**config.mk**
```make
export PLATFORM = asap7
export DESIGN_NAME = rca_seq_ctrl
export DESIGN_NICKNAME = d
export VERILOG_FILES = /design/src/rtl/rca_seq_ctrl.sv
export SDC_FILE = /design/constraint.sdc
export NUM_CORES = 1
export LEC_CHECK = 0
export BUFFER_PORTS_ARGS = -buffer_cell BUFx4_ASAP7_75t_R
export CORE_MARGIN = 1
export CORE_UTILIZATION = 57
export CORNER = BC
export DETAILED_ROUTE_END_ITERATION = 10
export GPL_ROUTABILITY_DRIVEN = 0
export PLACE_DENSITY = 0.82
export SETUP_SLACK_MARGIN = 2.0
export SYNTH_ARGS = -nofsm -noshare
export SYNTH_HDL_FRONTEND = slang
export SYNTH_SLANG_ARGS = --single-unit
```
**constraint.sdc**
```tcl
# times in ps, capacitances in fF
create_clock -name clk -period 540 [get_ports clk]
set_input_delay 27 -clock clk [delete_from_list [all_inputs] [get_ports clk]]
set_output_delay 27 -clock clk [all_outputs]
set_load 1 [all_outputs]
```
**src/rtl/rca_seq_ctrl.sv**
```systemverilog
// Sequential W-bit add/subtract built on one 4-bit ripple-carry adder,
// processing one nibble per clock with a valid/ready handshake on each side.

module ripplecarry4bit (
    output logic [3:0] sum,
    output logic       cout,
    input  logic [3:0] a,
    input  logic [3:0] b,
    input  logic       cin
);
    logic [4:0] c;

    always_comb begin
        c    = '0;
        sum  = '0;
        c[0] = cin;
        for (int i = 0; i < 4; i++) begin
            sum[i]   = a[i] ^ b[i] ^ c[i];
            c[i + 1] = (a[i] & b[i]) | (c[i] & (a[i] ^ b[i]));
        end
        cout = c[4];
    end
endmodule

// State table:
//   IDLE | waiting for an operation, in_ready=1
//   RUN  | one nibble per cycle through the 4-bit adder
//   DONE | result held with out_valid=1 until out_ready
module rca_seq_ctrl #(
    parameter int NIBBLES = 4
) (
    input  logic                 clk,
    input  logic                 rst,
    input  logic                 in_valid,
    output logic                 in_ready,
    input  logic [4*NIBBLES-1:0] op_a,
    input  logic [4*NIBBLES-1:0] op_b,
    input  logic                 sub,
    input  logic                 cin,
    output logic                 out_valid,
    input  logic                 out_ready,
    output logic [4*NIBBLES-1:0] sum,
    output logic                 cout,
    output logic                 ovf
);
    localparam int W  = 4 * NIBBLES;
    localparam int IW = (NIBBLES > 1) ? $clog2(NIBBLES) : 1;
    localparam int BW = $clog2(W);
    localparam logic [IW-1:0] LAST = IW'(NIBBLES - 1);

    typedef enum logic [1:0] {
        IDLE,
        RUN,
        DONE
    } state_t;

    state_t          state;
    logic [W-1:0]    a_reg;
    logic [W-1:0]    b_reg;
    logic [W-1:0]    sum_reg;
    logic            carry_reg;
    logic [IW-1:0]   idx;
    logic            ovf_reg;
    logic            in_ready_reg;
    logic            out_valid_reg;

    logic [BW-1:0]   base;
    logic [3:0]      nib_a;
    logic [3:0]      nib_b;
    logic [3:0]      nib_sum;
    logic            nib_cout;

    assign base  = BW'(idx) << 2;
    assign nib_a = a_reg[base +: 4];
    assign nib_b = b_reg[base +: 4];

    ripplecarry4bit u_rca (
        .sum  (nib_sum),
        .cout (nib_cout),
        .a    (nib_a),
        .b    (nib_b),
        .cin  (carry_reg)
    );

    always_ff @(posedge clk) begin
        if (rst) begin
            state         <= IDLE;
            idx           <= '0;
            carry_reg     <= 1'b0;
            sum_reg       <= '0;
            ovf_reg       <= 1'b0;
            in_ready_reg  <= 1'b1;
            out_valid_reg <= 1'b0;
        end else begin
            case (state)
                IDLE: begin
                    if (in_valid) begin
                        a_reg        <= op_a;
                        b_reg        <= sub ? ~op_b : op_b;
                        carry_reg    <= sub ? 1'b1 : cin;
                        idx          <= '0;
                        in_ready_reg <= 1'b0;
                        state        <= RUN;
                    end
                end
                RUN: begin
                    sum_reg[base +: 4] <= nib_sum;
                    carry_reg          <= nib_cout;
                    idx                <= idx + IW'(1);
                    if (idx == LAST) begin
                        // Top nibble's sum bit is the final result MSB.
                        ovf_reg       <= (a_reg[W-1] == b_reg[W-1]) && (nib_sum[3] != a_reg[W-1]);
                        out_valid_reg <= 1'b1;
                        state         <= DONE;
                    end
                end
                DONE: begin
                    if (out_ready) begin
                        out_valid_reg <= 1'b0;
                        in_ready_reg  <= 1'b1;
                        state         <= IDLE;
                    end
                end
                default: begin
                    out_valid_reg <= 1'b0;
                    in_ready_reg  <= 1'b1;
                    state         <= IDLE;
                end
            endcase
        end
    end

    assign in_ready  = in_ready_reg;
    assign out_valid = out_valid_reg;
    assign sum       = sum_reg;
    assign cout      = carry_reg;
    assign ovf       = ovf_reg;
endmodule

```
**asap7_excerpts/config.mk**
```make
# Some lines of asap7/config.mk
# A value set with ?= is a default, which the design's own settings replace.
export DONT_USE_CELLS          = *x1p*_ASAP7* *xp*_ASAP7*
export DONT_USE_CELLS          += SDF* ICG*
export MIN_ROUTING_LAYER       ?= M2
export MIN_CLK_ROUTING_LAYER   ?= M4
export MAX_ROUTING_LAYER       ?= M7
```
**asap7_excerpts/tech.lef**
```lef
# Some lines of asap7/lef/asap7_tech_1x_201209.lef
LAYER M1
  TYPE ROUTING ;
  DIRECTION VERTICAL ;
  PITCH 0.036 ;
  WIDTH 0.018 ;
END M1
LAYER M2
  TYPE ROUTING ;
  DIRECTION HORIZONTAL ;
  WIDTH 0.018 ;
  PITCH 0.045 0.036 ;
END M2
LAYER M3
  TYPE ROUTING ;
  DIRECTION VERTICAL ;
  PITCH 0.036 ;
  WIDTH 0.018 ;
END M3
LAYER M4
  TYPE ROUTING ;
  DIRECTION HORIZONTAL ;
  PITCH 0.048 ;
  WIDTH 0.024 ;
END M4
LAYER M5
  TYPE ROUTING ;
  DIRECTION VERTICAL ;
  PITCH 0.048 ;
  WIDTH 0.024 ;
END M5
LAYER M6
  TYPE ROUTING ;
  DIRECTION HORIZONTAL ;
  PITCH 0.064 ;
  WIDTH 0.032 ;
END M6
LAYER M7
  TYPE ROUTING ;
  DIRECTION VERTICAL ;
  PITCH 0.064 ;
  WIDTH 0.032 ;
  TYPE ROUTING ;
  DIRECTION VERTICAL ;
END M7
# Some lines of asap7/lef/asap7sc7p5t_28_R_1x_220121a.lef
SITE asap7sc7p5t
  CLASS CORE ;
  SIZE 0.054 BY 0.270 ;
END asap7sc7p5t
```
**asap7_excerpts/setRC.tcl**
```tcl
# Some lines of asap7/setRC.tcl
# kohm/um and fF/um, for estimates until the routed wires are extracted.
set_layer_rc -layer M2 -resistance 4.62311E-02 -capacitance 1.84542E-01
set_layer_rc -layer M3 -resistance 3.63251E-02 -capacitance 1.53955E-01
set_layer_rc -layer M4 -resistance 2.03083E-02 -capacitance 1.89434E-01
set_layer_rc -layer M5 -resistance 1.93005E-02 -capacitance 1.71593E-01
set_layer_rc -layer M6 -resistance 1.18619E-02 -capacitance 1.76146E-01
set_layer_rc -layer M7 -resistance 1.25311E-02 -capacitance 1.47030E-01
set_wire_rc -signal -resistance 3.23151E-02 -capacitance 1.73323E-01
set_wire_rc -clock -resistance 5.13971E-02 -capacitance 1.44549E-01
```
**asap7_excerpts/cells.lib**
```liberty
/* Excerpt of the cell library that the flow read, with its values unchanged. Cells: for some kinds
   of gate, the type with the most instances after synthesis (run 1). It also covers part of the
   worst setup path after synthesis (run 1). Some of that path's arcs have their delay table, with
   only the index points near the path's slews and loads. Where several tables fit an arc's edges,
   the slowest sets its delay; tables that set no delay on this path are left out. The other tables
   are samples, cut to their first index points. Units and nominal conditions, the same in each
   file, are given once. Everything else is left out. */
/* asap7/lib/NLDM/asap7sc7p5t_INVBUF_RVT_FF_nldm_220122.lib.gz */
library (asap7sc7p5t_INVBUF_RVT_FF_nldm_211120) {
  delay_model : table_lookup;
  capacitive_load_unit (1,ff);
  leakage_power_unit : "1pW";
  time_unit : "1ps";
  voltage_unit : "1V";
  input_threshold_pct_fall : 50;
  input_threshold_pct_rise : 50;
  nom_temperature : 0;
  nom_voltage : 0.77;
  output_threshold_pct_fall : 50;
  output_threshold_pct_rise : 50;
  slew_lower_threshold_pct_fall : 10;
  slew_lower_threshold_pct_rise : 10;
  slew_upper_threshold_pct_fall : 90;
  slew_upper_threshold_pct_rise : 90;
  operating_conditions (PVT_0P77V_0C) {
    process : 1;
    temperature : 0;
    voltage : 0.77;
  }
  lu_table_template (delay_template_7x7_x1) {
    variable_1 : input_net_transition;
    variable_2 : total_output_net_capacitance;
  }
  cell (INVx1_ASAP7_75t_R) {
    area : 0.04374;
    leakage_power () {
      value : 32.6162;
    }
    pin (Y) {
      direction : output;
      function : "!A";
      timing () {
        related_pin : "A";
        timing_sense : negative_unate;
        timing_type : combinational;
        cell_rise (delay_template_7x7_x1) {
          index_1 ("5, 10, 20, 40, 80, 160");
          index_2 ("0.72, 1.44, 2.88");
          values ( \
            "5.14806, 7.10554, 10.9386", \
            "6.61307, 8.77241, 12.5882", \
            "8.68634, 11.5546, 16.0743", \
            "11.5826, 15.3862, 21.4407", \
            "15.5679, 20.7902, 28.861", \
            "21.3729, 28.3053, 39.0587" \
          );
        }
      }
    }
    pin (A) {
      direction : input;
      capacitance : 0.683716;
    }
  }
}
/* asap7/lib/NLDM/asap7sc7p5t_OA_RVT_FF_nldm_211120.lib.gz */
library (asap7sc7p5t_OA_RVT_FF_nldm_211120) {
  lu_table_template (delay_template_7x7_x1) {
    variable_1 : input_net_transition;
    variable_2 : total_output_net_capacitance;
  }
  cell (OA21x2_ASAP7_75t_R) {
    area : 0.10206;
    pin (Y) {
      direction : output;
      function : "(A1 * B) + (A2 * B)";
      timing () {
        related_pin : "B";
        timing_sense : positive_unate;
        timing_type : combinational;
        when : "(A1 * !A2)";
        cell_rise (delay_template_7x7_x1) {
          index_1 ("5, 10, 20");
          index_2 ("1.44, 2.88");
          values ( \
            "16.2206, 18.7715", \
            "17.1387, 19.688", \
            "18.9316, 21.4773" \
          );
        }
      }
    }
    pin (A1) {
      direction : input;
      capacitance : 0.618357;
    }
    pin (A2) {
      direction : input;
      capacitance : 0.64849;
    }
    pin (B) {
      direction : input;
      capacitance : 0.636321;
    }
  }
}
/* asap7/lib/NLDM/asap7sc7p5t_SIMPLE_RVT_FF_nldm_211120.lib.gz */
library (asap7sc7p5t_SIMPLE_RVT_FF_nldm_250407) {
  lu_table_template (delay_template_7x7) {
    variable_1 : input_net_transition;
    variable_2 : total_output_net_capacitance;
  }
  cell (AND3x1_ASAP7_75t_R) {
    area : 0.08748;
    pin (Y) {
      direction : output;
      function : "(A * B * C)";
      timing () {
        related_pin : "C";
        timing_sense : positive_unate;
        timing_type : combinational;
        cell_rise (delay_template_7x7) {
          index_1 ("20, 40");
          index_2 ("0.72, 1.44, 2.88");
          values ( \
            "19.0026, 21.6116, 26.0782", \
            "20.7297, 23.4116, 27.9541" \
          );
        }
      }
    }
    pin (A) {
      direction : input;
      capacitance : 0.653322;
    }
    pin (B) {
      direction : input;
      capacitance : 0.612447;
    }
    pin (C) {
      direction : input;
      capacitance : 0.645417;
    }
  }
  cell (FAx1_ASAP7_75t_R) {
    area : 0.20412;
    pin (CON) {
      direction : output;
      function : "(!A * !B) + (!A * !CI) + (!B * !CI)";
      timing () {
        related_pin : "CI";
        timing_sense : negative_unate;
        timing_type : combinational;
        when : "(!A * B)";
        cell_rise (delay_template_7x7) {
          index_1 ("10, 20, 40");
          index_2 ("0.72, 1.44, 2.88");
          values ( \
            "14.9002, 18.8075, 26.4331", \
            "17.9819, 21.8717, 29.5052", \
            "23.0376, 27.7676, 35.8551" \
          );
        }
      }
    }
    pin (SN) {
      direction : output;
      function : "(A * B * !CI) + (A * !B * CI) + (!A * B * CI) + (!A * !B * !CI)";
    }
    pin (A) {
      direction : input;
      capacitance : 2.04328;
    }
    pin (B) {
      direction : input;
      capacitance : 2.24198;
    }
    pin (CI) {
      direction : input;
      capacitance : 1.65129;
    }
  }
  cell (NAND2x1_ASAP7_75t_R) {
    area : 0.08748;
    cell_leakage_power : 73.0228;
    leakage_power () {
      value : 73.0228;
    }
    pin (Y) {
      direction : output;
      function : "(!A) + (!B)";
    }
    pin (A) {
      direction : input;
      capacitance : 1.07898;
    }
    pin (B) {
      direction : input;
      capacitance : 1.08055;
    }
  }
}
/* asap7/lib/NLDM/asap7sc7p5t_SEQ_RVT_FF_nldm_220123.lib */
library (asap7sc7p5t_SEQ_RVT_FF_nldm_220123) {
  power_lut_template (passive_power_template_7x1) {
    variable_1 : input_transition_time;
  }
  cell (DFFHQNx1_ASAP7_75t_R) {
    area : 0.2916;
    leakage_power () {
      value : 150.698;
    }
    pin (QN) {
      direction : output;
      function : "IQN";
    }
    pin (CLK) {
      direction : input;
      capacitance : 0.52201;
      internal_power () {
        when : "(!D * !QN)";
        fall_power (passive_power_template_7x1) {
          index_1 ("5, 10");
          values ( \
            "0.729938, 0.724046" \
          );
        }
      }
    }
    pin (D) {
      direction : input;
      capacitance : 0.62135;
    }
    ff (IQN,IQNN) {
      clocked_on : "CLK";
      next_state : "!D";
    }
  }
}
```
# --- After elaboration in Yosys (flattened, before gate mapping) ---
# Index checks and enable logic that the tools add are counted.
classes:
  add_sub_neg: 2
  eq_ne: 8
  shifts: 4
  muxes: 17
  bitwise_logic: 24
  n_reduce_logical: 9
op_table:
  columns: ["operator", "count"]
  rows:
  - ["$shiftx A16 B5 Y4", 2]
  - ["$bwmux W16", 1]
  - ["$mux W16", 1]
  - ["$not A16 Y16", 1]
  - ["$shift A4 B6 Y16 const A", 1]
  - ["$shiftx A4 B6 Y16", 1]
  - ["$reduce_and A3 Y1", 4]
  - ["$and A1 B1 Y1", 8]
  - ["$mux W2", 4]
  - ["$xor A1 B1 Y1", 8]
  - ["$mux W1", 6]
  - ["$ne A2 B2 Y1 const B", 3]
  - ["$neg A4 Y6", 1]
  - ["$pmux W1 S3", 2]
  - ["$pmux W2 S3", 1]
  - ["$eq A2 B2 Y1 const B", 2]
  - ["$or A1 B1 Y1", 4]
  - ["$pmux W2 S2", 1]
  - ["$reduce_and A2 Y1", 2]
  - ["$not A1 Y1", 3]
  - ["$add A2 B1 Y2 const B", 1]
  - ["$eq A2 B1 Y1 const B", 1]
  - ["$logic_not A2 Y1", 1]
  - ["$pmux W1 S2", 1]
  - ["4 further kinds", 4]
totals:
  regBits: 56
  out_inout_bits: 20

# --- Logic depth before layout (Yosys ltp) ---
# Gate-level depths: netlist (run 1).
logic_depth:
  depth_word: 11
  depth_mapped: 15
  mapped_depth_nobuf: 14

# --- By module ---
# Synthesis (run 1) repeated with hierarchy kept, for this count alone.
hier_totals:
  hier_cells: 319
  hier_area_um2: 40.926
by_module_without_submodules:
  columns: ["module", "instances", "cells_each", "area_per_inst_um2", "seq_area_each_um2"]
  rows:
  - ["rca_seq_ctrl", 1, 307, 39.526, 16.330]
  - ["ripplecarry4bit", 1, 12, 1.400, 0.000]

# --- Worst setup path after synthesis (run 1) ---
# OpenSTA, ideal clock, no wires.
synth_path:
  kind: "register to register"
  from: "reg idx[1]"
  to: "reg ovf_reg, in the netlist ovf"
  t_arrival_ps: 330.6
  required_time_ps: 524.9
  setup_slack_ps: 194.4
  stages_incl_launch_ff: 16
  n_path_buf: 1
  cell_sequence: "DFFHQNx1 > BUFx2 > NAND2x1 > OA211x2 > INVx1 > OA21x2 > FAx1 > FAx1 > INVx1 > FAx1 > INVx1 > FAx1 > INVx1 > AND3x1 > OA21x2 > OA21x2"
synth_via:
  elab_chain_cells: 11
  elab_cells_between_ends: 20
  cone_classes: "eq/ne: 2; shift: 2; bitwise: 14; reduce/logical: 2"
synth_lines:
  columns: ["item", "line", "rtl"]
  rows:
  - ["from (decl)", "62", "logic [IW-1:0] idx;"]
  - ["from (signal assigned)", "109", "idx <= idx + IW'(1);"]
  - ["$shiftx A16 B5 Y4 (on tied branches)", "74, 75", null]
  - ["$xor A1 B1 Y1", "19", "c[i + 1] = (a[i] & b[i]) | (c[i] & (a[i] ^ b[i]));"]
  - ["$and A1 B1 Y1", "19", null]
  - ["$or A1 B1 Y1", "19", null]
  - ["$and A1 B1 Y1", "19", null]
  - ["$or A1 B1 Y1", "19", null]
  - ["$and A1 B1 Y1", "19", null]
  - ["$or A1 B1 Y1", "19", null]
  - ["$xor A1 B1 Y1", "18", "sum[i] = a[i] ^ b[i] ^ c[i];"]
  - ["$ne A1 B1 Y1", "112", "ovf_reg <= (a_reg[W-1] == b_reg[W-1]) && (nib_sum[3] != a_reg[W-1]);"]
  - ["$logic_and A1 B1 Y1", "112", null]
  - ["to (signal assigned)", "112", null]
  - ["to (decl)", "63", "logic ovf_reg;"]
# Parallel ways exist; a longest one is shown, timed or not.
# A chain may end at the register's enable or synchronous reset.

# --- Final worst setup path (run 1) ---
# Same ends and word-level chain as after synthesis.

# --- Use of the excerpt's cells after synthesis (run 1) ---
synth_cell_usage:
  columns: ["cell_type", "count", "total_area_um2"]
  rows:
  - ["DFFHQNx1", 56, 16.330]
  - ["INVx1", 41, 1.793]
  - ["NAND2x1", 36, 3.149]
  - ["OA21x2", 24, 2.449]
  - ["AND3x1", 5, 0.437]
  - ["FAx1", 4, 0.816]
  - ["types not in the excerpt (23)", 145, 15.105]
  - ["total", 311, 40.080]

# --- Cell delays on the worst setup path before layout (run 1) ---
# OpenSTA, ideal clock, no wires.
synth_path_start:
  kind: "register to register"
  launch_clock_arrival_ps: 0.0
synth_arcs:
  columns: ["cell_type", "pins", "edge_in_out", "input_slew_ps", "fanout", "output_load_fF", "arc_delay_ps", "t_out_ps"]
  rows:
  - ["DFFHQNx1", "CLK->QN", "rise->rise", 0.0, 6, 4.35, 45.6, 45.6]
  - ["BUFx2", "A->Y", "rise->rise", 34.1, 10, 8.32, 29.6, 75.3]
  - ["NAND2x1", "B->Y", "rise->fall", 27.9, 1, 0.43, 7.0, 82.3]
  - ["OA211x2", "B->Y", "fall->fall", 9.2, 1, 0.68, 25.4, 107.7]
  - ["INVx1", "A->Y", "fall->rise", 9.4, 1, 0.64, 6.2, 113.9]
  - ["OA21x2", "B->Y", "rise->rise", 7.0, 1, 2.24, 18.0, 131.9]
  - ["FAx1", "B->CON", "rise->fall", 11.2, 1, 1.65, 17.9, 149.7]
  - ["FAx1", "CI->CON", "fall->rise", 27.4, 1, 0.68, 19.7, 169.4]
  - ["INVx1", "A->Y", "rise->fall", 28.8, 1, 2.04, 13.4, 182.8]
  - ["FAx1", "A->CON", "fall->rise", 16.6, 1, 0.68, 16.8, 199.7]
  - ["INVx1", "A->Y", "rise->fall", 25.2, 1, 2.04, 12.8, 212.5]
  - ["FAx1", "A->SN", "fall->fall", 15.8, 3, 2.36, 50.2, 262.7]
  - ["INVx1", "A->Y", "fall->rise", 40.6, 4, 2.32, 19.2, 281.9]
  - ["AND3x1", "C->Y", "rise->rise", 23.6, 1, 0.61, 18.9, 300.8]
  - ["OA21x2", "A1->Y", "rise->rise", 8.7, 1, 0.65, 15.5, 316.3]
  - ["OA21x2", "A2->Y", "rise->rise", 6.8, 1, 0.62, 14.3, 330.6]
synth_capture:
  t_arrival_ps: 330.6
  required_time_ps: 524.9
  setup_slack_ps: 194.4

==> impl_metrics.py, run 1 <==
metrics = {
    "outcome": {
        "status": "completed",
    },
    "sta": {
        "hold_viol": 0,
        "slew_headroom": 0.645,
        "worstMarginPinSlew_ps": 113,
        "setup_viol": 0,
        "slew_viol_final": 0,
        "clock_skew_ps": 3.92,
        "finalWorstSetupSlack_ps": 146,
        "rsz0062_at_grt": "false",
        "min_period_ps": 394,
        "fmax_mhz": 2540,
        "finalSetupTns_ps": 0,
        "period_share": 0.729,
    },
    "grt": {
        "grt_max_degree": 34,
        "grt_pass1_vias": 2491,
        "grt_pass1_wl_microns": 1090,
        "grt.total_usage": 0.0762,
        "grt_overflow": 0,
    },
    "power_and_ir_drop": {
        "powerDensity_nw_per_um2": 8250,
        "peakVddDrop_v": 0.00195,
        "p_leak_nw": 29.8,
    },
    "finish": {
        "syn_to_final_growth_pct": 17.0,
        "drive_gt1_frac": 0.431,
        "fin_util": 0.696,
        "layout.nets": 408,
        "n_antenna_cell": 0,
        "ff_latch_area_sq_um": 16.3,
        "num-fill-cells": 363,
        "multi_input_comb_area_sq_um": 19.8,
    },
    "drt": {
        "top_layer": "M5",
        "wl_m2_microns": 250,
        "postRouteAntennaNets": 0,
        "via_per_inst": 6.22,
        "wl_per_cell_microns": 1.52,
        "drt-initial-drc-count": 105,
        "m3_length_microns": 308,
        "totalWireLength_microns": 644,
        "route.detailed.drc": 0,
        "m4WireLength_microns": 43,
        "dr.pass1.iters": 4,
        "vias": 2637,
    },
    "clock_tree": {
        "worstSkewPairLatency_ps": 42,
        "cts_setup_buffers": 0,
        "cts_sinks": 56,
        "cts_buffer_depth": 2,
        "cts-root-buf": "BUFx2",
        "htreeDepth": 2,
        "cts_resized": 0,
        "hold_buffers": 1,
        "cts_tree": "built",
        "clkTransAtPathRegs_ps": 33,
        "cts_made_buffers": 5,
    },
    "placed_design": {
        "dp_hpwl_microns": 495,
        "portBuffers": 57,
        "dpl_worst_slack_ps": 149,
    },
    "yosys": {
        "yosysTopAreaCell": "DFFHQNx1",
        "synth_seq_cells": 56,
        "yosys.area.top_type_share": 0.407,
        "synthCells": 311,
        "ys.flop_type": "DFFHQNx1",
        "netlist-cell-type-count": 29,
        "syn_avg_cell_area_sq_um": 0.129,
        "yosysWarnings": 1,
        "synthArstFlopShare": 0,
        "yosysMostFrequentCell": "DFFHQNx1",
        "synthTopCellsByCount": "56 x DFFHQNx1, 41 x INVx1, 36 x NAND2x1",
        "synth_seq_area_share": 0.407,
        "synthesis.area_sq_um": 40.1,
        "ys_top_cells_by_area": "DFFHQNx1 41%, NAND2x1 7.9%, OA211x2 7.0%, AO21x1 6.5%, OA21x2 6.1%",
        "syn_nets": 353,
    },
    "floorplanning": {
        "die_area_sq_um": 108,
        "pin_count": 58,
        "die_y_microns": 10.4,
        "core_area_sq_um": 67.4,
        "initial_utilization": 0.595,
        "die_w_microns": 10.4,
        "rows": 30,
    },
    "setup_path": {
        "endpoint_kind": "flop",
        "required_ps": 574,
        "max_stage_delay_ps": 76,
        "path_cells": "BUFx3, NAND2x1, OA211x2, INVx1, OA21x2, FAx1, FAx1, INVx1, FAx1, INVx1, FAx1, INVx1, AND3x1, OA21x2, OA21x2",
        "crit_type": "reg -> reg",
        "start_kind": "flop",
        "crit_slowest_cell": "DFFHQNx1",
        "worstPathArrival_ps": 428,
        "critPathMaxFanout": 19,
    },
    "hold_path": {
        "hold_path.class": "in -> reg",
    },
    "flow_run": {
        "drv_cap": 0,
    },
}
[final timing paths]
kind	startpoint	end	slack, ps	cells after the start
worst max-delay path	idx[1]	ovf	146	15
worst min-delay path	out_ready	out_valid	5	3
worst max register to register	idx[1]	ovf	146	15
worst min register to register	a_reg[13]	a_reg[13]	47	2
[power by group]
part           internal (mW)  switching (mW)  leakage (nW)
registers              0.187          0.0156          8.70
clock network         0.0128          0.0445         0.217
logic                 0.0691          0.0576          20.9
[cells in the final DEF, fill, tap and decap left out, drive strengths merged]
cell | netlist | final
AND2 | 10 | 10
AND3 | 5 | 5
AND4 | 2 | 2
AO21 | 30 | 30
AO32 | 1 | 1
AOI21 | 1 | 1
AOI211 | 2 | 2
BUF | 20 | 73
DFFHQN | 56 | 56
FA | 4 | 4
INV | 45 | 45
NAND2 | 36 | 36
NOR2 | 18 | 18
OA21 | 24 | 24
OA211 | 24 | 24
OAI21 | 4 | 4
OR2 | 3 | 3
OR3 | 7 | 7
OR4 | 3 | 3
XNOR2 | 4 | 4
XOR2 | 12 | 12
[layout make-up]
class	instances	area share
Clock buffer	5	0.00777
Timing Repair Buffer	68	0.141
Multi-Input combinational cell	190	0.422
Tap cell	60	0.0373
Sequential cell	56	0.348
Inverter	45	0.0435
[through the flow]
step,hold WS [ps],cell area (sq um),cells,power (mW)
2_1_floorplan,30.6,40.1,311,0.311
3_3_place_gp,43.2,45.8,409,0.333
3_5_place_dp,43.4,45.8,409,0.334
4_1_cts,0.407,46.2,415,0.386
5_1_grt,3.94,46.9,424,0.398
6_report,5.01,46.9,424,0.387
[kinds of logic after synthesis]
| kind of cell | Yosys count | synth area share |
|---|---|---|
| DFF | 56 | 0.407 |
| AOI/OAI and AO/OA | 86 | 0.223 |
| buffers and inverters | 65 | 0.0993 |
| xor gates and xnor gates | 16 | 0.0640 |
| adders and majority gates | 4 | 0.0204 |
| and+or+nand+nor | 84 | 0.186 |
[routing by layer]
layer  GRT usage  vias to the layer above
M7             0                        -
M6             0                        0
M5        0.0371                        0
M4        0.0227                       33
M3         0.146                      118
M2         0.167                     1384
M1             -                     1102
[critical path: cells and delay by family (launching register included)]
family / cells / cell delay [ps]
compound gates: 4 / 74
buf+inv: 5 / 96
simple gates: 2 / 28
flops: 1 / 76
fa+ha+maj: 4 / 108
Power figures use the tool's default switching activity.
==> inputs of run 2 (changes only) <==
- CORE_UTILIZATION: 57 -> 51
- PLACE_DENSITY: 0.82 -> 0.78
- clock period: 540 -> 330 ps (I/O delays scaled with it)
==> run 2 against run 1 <==
Net effect: core utilization is 5.1 points lower; first-iteration DRC count down 51%; critical path type unchanged; worst hold slack lost 3.6 ps; critical endpoint is now sum[15]; largest power group unchanged; largest cell class unchanged.
==> impl_metrics.py, run 2 (same netlist as run 1, synthesis figures left out) <==
metrics = {
    "finish": {
        "layout_common_cells": "57 x BUFx4, 54 x DFFHQNx1, 41 x INVx1, 36 x NAND2x1, 30 x AO21x1",
        "layout.nets": 428,
        "fin_util": 0.645,
        "multi_input_comb_area_sq_um": 19.8,
        "syn_to_final_growth_pct": 22.4,
        "drive_gt1_frac": 0.470,
        "final_common_cell": "BUFx4",
        "final_cell_area_sq_um": 49.1,
        "ff_latch_area_sq_um": 16.4,
        "num-fill-cells": 400,
        "n_antenna_cell": 0,
    },
    "hold_path": {
        "hold_path.class": "in -> reg",
    },
    "grt": {
        "grt_pass1_vias": 2547,
        "grt_pass1_wl_microns": 1110,
        "grt_overflow": 0,
        "grt.total_usage": 0.0707,
        "grt_max_degree": 34,
    },
    "floorplanning": {
        "core_area_sq_um": 76.0,
        "die_w_microns": 10.9,
        "die_y_microns": 10.9,
        "rows": 32,
        "die_area_sq_um": 118,
        "initial_utilization": 0.527,
        "pin_count": 58,
    },
    "setup_path": {
        "worstPathArrival_ps": 358,
        "endpoint_kind": "flop",
        "required_ps": 373,
        "critPathMaxFanout": 4,
        "crit_type": "reg -> reg",
        "max_stage_delay_ps": 50,
        "path_cells": "BUFx6f, NAND2x1, OA211x2, INVx1, OA21x2, FAx1, FAx1, INVx1, FAx1, INVx1, FAx1, INVx1, BUFx3, OR3x1, OA211x2",
        "cp_num_buf_inv": 6,
        "crit_family": "adder cells",
        "start_kind": "flop",
        "crit_slowest_cell": "DFFHQNx2",
    },
    "sta": {
        "clock_skew_ps": 4.06,
        "fmax_mhz": 3170,
        "min_period_ps": 315,
        "setup_viol": 0,
        "hold_ws_ps": 1.38,
        "rsz0062_at_grt": "true",
        "period_share": 0.956,
        "hold_viol": 0,
        "slew_headroom": 0.644,
        "worstMarginPinSlew_ps": 114,
        "slew_viol_final": 0,
    },
    "placed_design": {
        "portBuffers": 57,
        "dp_hpwl_microns": 499,
        "placed_area_sq_um": 46.5,
    },
    "clock_tree": {
        "cts_tree": "built",
        "cts_sinks": 56,
        "cts-root-buf": "BUFx2",
        "worstSkewPairLatency_ps": 43,
        "htreeDepth": 2,
        "clkTransAtPathRegs_ps": 35,
        "cts_made_buffers": 5,
        "cts_buffer_depth": 2,
    },
    "drt": {
        "postRouteAntennaNets": 0,
        "drt-initial-drc-count": 51,
        "via_per_inst": 5.98,
        "vias": 2698,
        "totalWireLength_microns": 667,
        "route.detailed.drc": 0,
        "dr.pass1.iters": 3,
        "wl_per_cell_microns": 1.48,
    },
    "flow_run": {
        "drv_cap": 0,
    },
    "power_and_ir_drop": {
        "powerDensity_nw_per_um2": 13900,
        "peakVddDrop_v": 0.00322,
        "p_leak_nw": 31.8,
    },
    "outcome": {
        "status": "completed",
    },
}
[run 2: cell type report]
| class | count | share of cell area |
|---|---|---|
| timing repair buffer | 88 | 0.169 |
| clock buffer | 7 | 0.0137 |
| sequential | 56 | 0.333 |
| inverter | 45 | 0.0416 |
| tap | 64 | 0.0380 |
| multi-input combinational | 190 | 0.403 |
| clock inverter | 1 | 0.00149 |
[run 2: path summary, 6_finish.rpt]
check,depth (start not counted),slack (ps),end,from
min,3,1,a_reg[12],op_a[12]
max reg2reg,15,15,sum[15],idx[1]
min reg2reg,2,46,b_reg[11],b_reg[11]
max,15,15,sum[15],idx[1]
[run 2: worst register-to-register path, stage delays in order (launching register included)]
cell      delay (ps)
DFFHQNx2          50
BUFx6f            16
NAND2x1            6
OA211x2           25
INVx1              6
OA21x2            18
FAx1              18
FAx1              20
INVx1             12
FAx1              17
INVx1             13
FAx1              37
INVx1             15
BUFx3             17
OR3x1             19
OA211x2           25
[run 2: stage by stage]
stage	setup TNS, ps	total power, mW	std cells	worst slack (ps)
2_1_floorplan	-6.18	0.509	311	-6.18
3_3_place_gp	0	0.556	419	11.8
3_5_place_dp	0	0.557	419	7.59
4_1_cts	0	0.677	439	7.22
5_1_grt	0	0.706	451	0.489
6_report	0	0.684	451	14.6
[run 2: metal layers]
metal	wire length, microns	GRT usage
M7	0	0
M6	0	0
M5	26	0.0250
M4	58	0.0274
M3	312	0.132
M2	269	0.162
[run 2: repair_timing]
action,in CTS,in global routing
endpoints found under the setup margin,0,1
setup buffers,0,3
endpoints found under the hold margin,13,9
resized for setup,0,2
hold buffers,12,9
[run 2: where the power goes]
group / total (mW) / internal (mW) / switching (mW) / leakage, nW
registers: 0.331 / 0.307 / 0.0239 / 8.79
clock network: 0.126 / 0.0472 / 0.0786 / 0.538
logic: 0.228 / 0.129 / 0.0984 / 22.5
==> inputs of run 3 (changes only) <==
- RECOVER_POWER: unset -> 100
==> run 3 against run 2 <==
Net effect: flip-flop and latch count unchanged; critical path depth unchanged; worst setup slack got worse by 0.78 ps; routed wire length unchanged; count of clock-buffer cells in the layout unchanged; largest cell class unchanged; worst hold slack got worse by 0.97 ps; global-route usage unchanged; total power about the same; first-iteration DRC count unchanged.
==> impl_metrics.py, run 3 (same netlist as run 1, synthesis figures left out) <==
metrics = {
    "floorplanning": {
        "pin_count": 58,
        "die_w_microns": 10.9,
        "core_area_sq_um": 76.0,
        "die_y_microns": 10.9,
        "initial_utilization": 0.527,
        "die_area_sq_um": 118,
        "rows": 32,
    },
    "placed_design": {
        "placed_area_sq_um": 46.5,
        "dp_hpwl_microns": 499,
        "portBuffers": 57,
        "placed_cells": 419,
        "dpl_worst_slack_ps": 7.59,
    },
    "setup_path": {
        "start_kind": "flop",
        "endpoint_kind": "flop",
        "worstPathArrival_ps": 359,
        "required_ps": 373,
        "critPathMaxFanout": 4,
        "crit_type": "reg -> reg",
        "reg2reg_depth": 15,
    },
    "sta": {
        "finalSetupTns_ps": 0,
        "hold_ws_ps": 0.407,
        "hold_viol": 0,
        "period_share": 0.958,
        "setup_viol": 0,
        "min_period_ps": 316,
        "slew_viol_final": 0,
        "finalWorstSetupSlack_ps": 13.8,
        "slew_headroom": 0.375,
        "rsz0062_at_grt": "true",
        "worstMarginPinSlew_ps": 200,
        "fmax_mhz": 3160,
        "clock_skew_ps": 4.21,
    },
    "clock_tree": {
        "cts-root-buf": "BUFx2",
        "cts_tree": "built",
        "cts_buffer_depth": 2,
        "worstSkewPairLatency_ps": 43,
        "htreeDepth": 2,
        "cts_made_buffers": 5,
        "cts_sinks": 56,
        "clkTransAtPathRegs_ps": 35,
    },
    "finish": {
        "final_cell_area_sq_um": 49.0,
        "stdcell_count": 451,
        "layout_common_cells": "57 x BUFx4, 54 x DFFHQNx1, 42 x INVx1, 36 x NAND2x1, 30 x AO21x1",
        "final_common_cell": "BUFx4",
        "n_antenna_cell": 0,
        "syn_to_final_growth_pct": 22.3,
        "fin_util": 0.645,
        "multi_input_comb_area_sq_um": 19.8,
        "num-fill-cells": 402,
        "ff_latch_area_sq_um": 16.4,
        "drive_gt1_frac": 0.465,
        "layout.nets": 428,
    },
    "power_and_ir_drop": {
        "finalPower_mw": 0.684,
        "powerDensity_nw_per_um2": 14000,
        "p_leak_nw": 31.7,
        "peakVddDrop_v": 0.00323,
    },
    "grt": {
        "grt_overflow": 0,
        "grt_pass1_wl_microns": 1110,
        "grt_pass1_vias": 2547,
        "grt.total_usage": 0.0707,
        "grt_max_degree": 34,
    },
    "drt": {
        "wl_per_cell_microns": 1.48,
        "totalWireLength_microns": 667,
        "route.detailed.drc": 0,
        "dr.pass1.iters": 3,
        "postRouteAntennaNets": 0,
        "drt-initial-drc-count": 51,
        "vias": 2721,
        "via_per_inst": 6.03,
    },
    "flow_run": {
        "drv_cap": 0,
    },
    "hold_path": {
        "hold_depth": 3,
        "hold_path.class": "in -> reg",
    },
    "outcome": {
        "status": "completed",
    },
}
## run 3: cell count changes in the layout (fill, tap and decap cells not counted)
cell    delta
INVx1      +1
AND4x2     -1
BUFx2      +1
AND4x1     +1
BUFx3      -1
INVx2      -1
## run 3: area by class of cell
type / instances / share of cell area
clock buffer: 7 / 0.0137
sequential: 56 / 0.334
tap: 64 / 0.0381
timing repair buffer: 88 / 0.169
inverter: 45 / 0.0413
multi-input combinational: 190 / 0.403
clock inverter: 1 / 0.00149
## run 3: what timing repair did
| action | CTS | global route |
|---|---|---|
| gates resized for setup | 0 | 2 |
| setup endpoints to repair | 0 | 1 |
| endpoints found under the hold margin | 13 | 9 |
| setup buffers | 0 | 3 |
| hold buffers | 12 | 9 |
## run 3: metal layers
layer | wire, microns | global-route usage | vias up
M3 | 312 | 0.132 | 139
M6 | 0 | 0 | 0
M1 | - | - | 1145
M7 | 0 | 0 | -
M5 | 26 | 0.0250 | 0
M2 | 270 | 0.162 | 1411
M4 | 58 | 0.0274 | 26
## run 3: path summary, 6_finish.rpt
kind	startpoint	endpoint	slack, ps
worst max-delay path	idx[1]	sum[15]	14
worst min-delay path	op_a[12]	a_reg[12]	0.4
worst max register to register	idx[1]	sum[15]	14
worst min register to register	b_reg[11]	b_reg[11]	46
## run 3: worst max-delay path, stage by stage, from the launching register on
cell and delay (ps):
DFFHQNx2 50, BUFx6f 16, NAND2x1 5, OA211x2 25, INVx1 6, OA21x2 18
FAx1 18, FAx1 20, INVx1 12, FAx1 17, INVx1 13, FAx1 38
INVx1 15, BUFx3 17, OR3x1 19, OA211x2 25
## run 3: power breakdown
part	internal, mW	total (mW)	switching [mW]
Sequential	0.307	0.330	0.0238
Clock	0.0472	0.126	0.0786
Combinational	0.130	0.228	0.0985
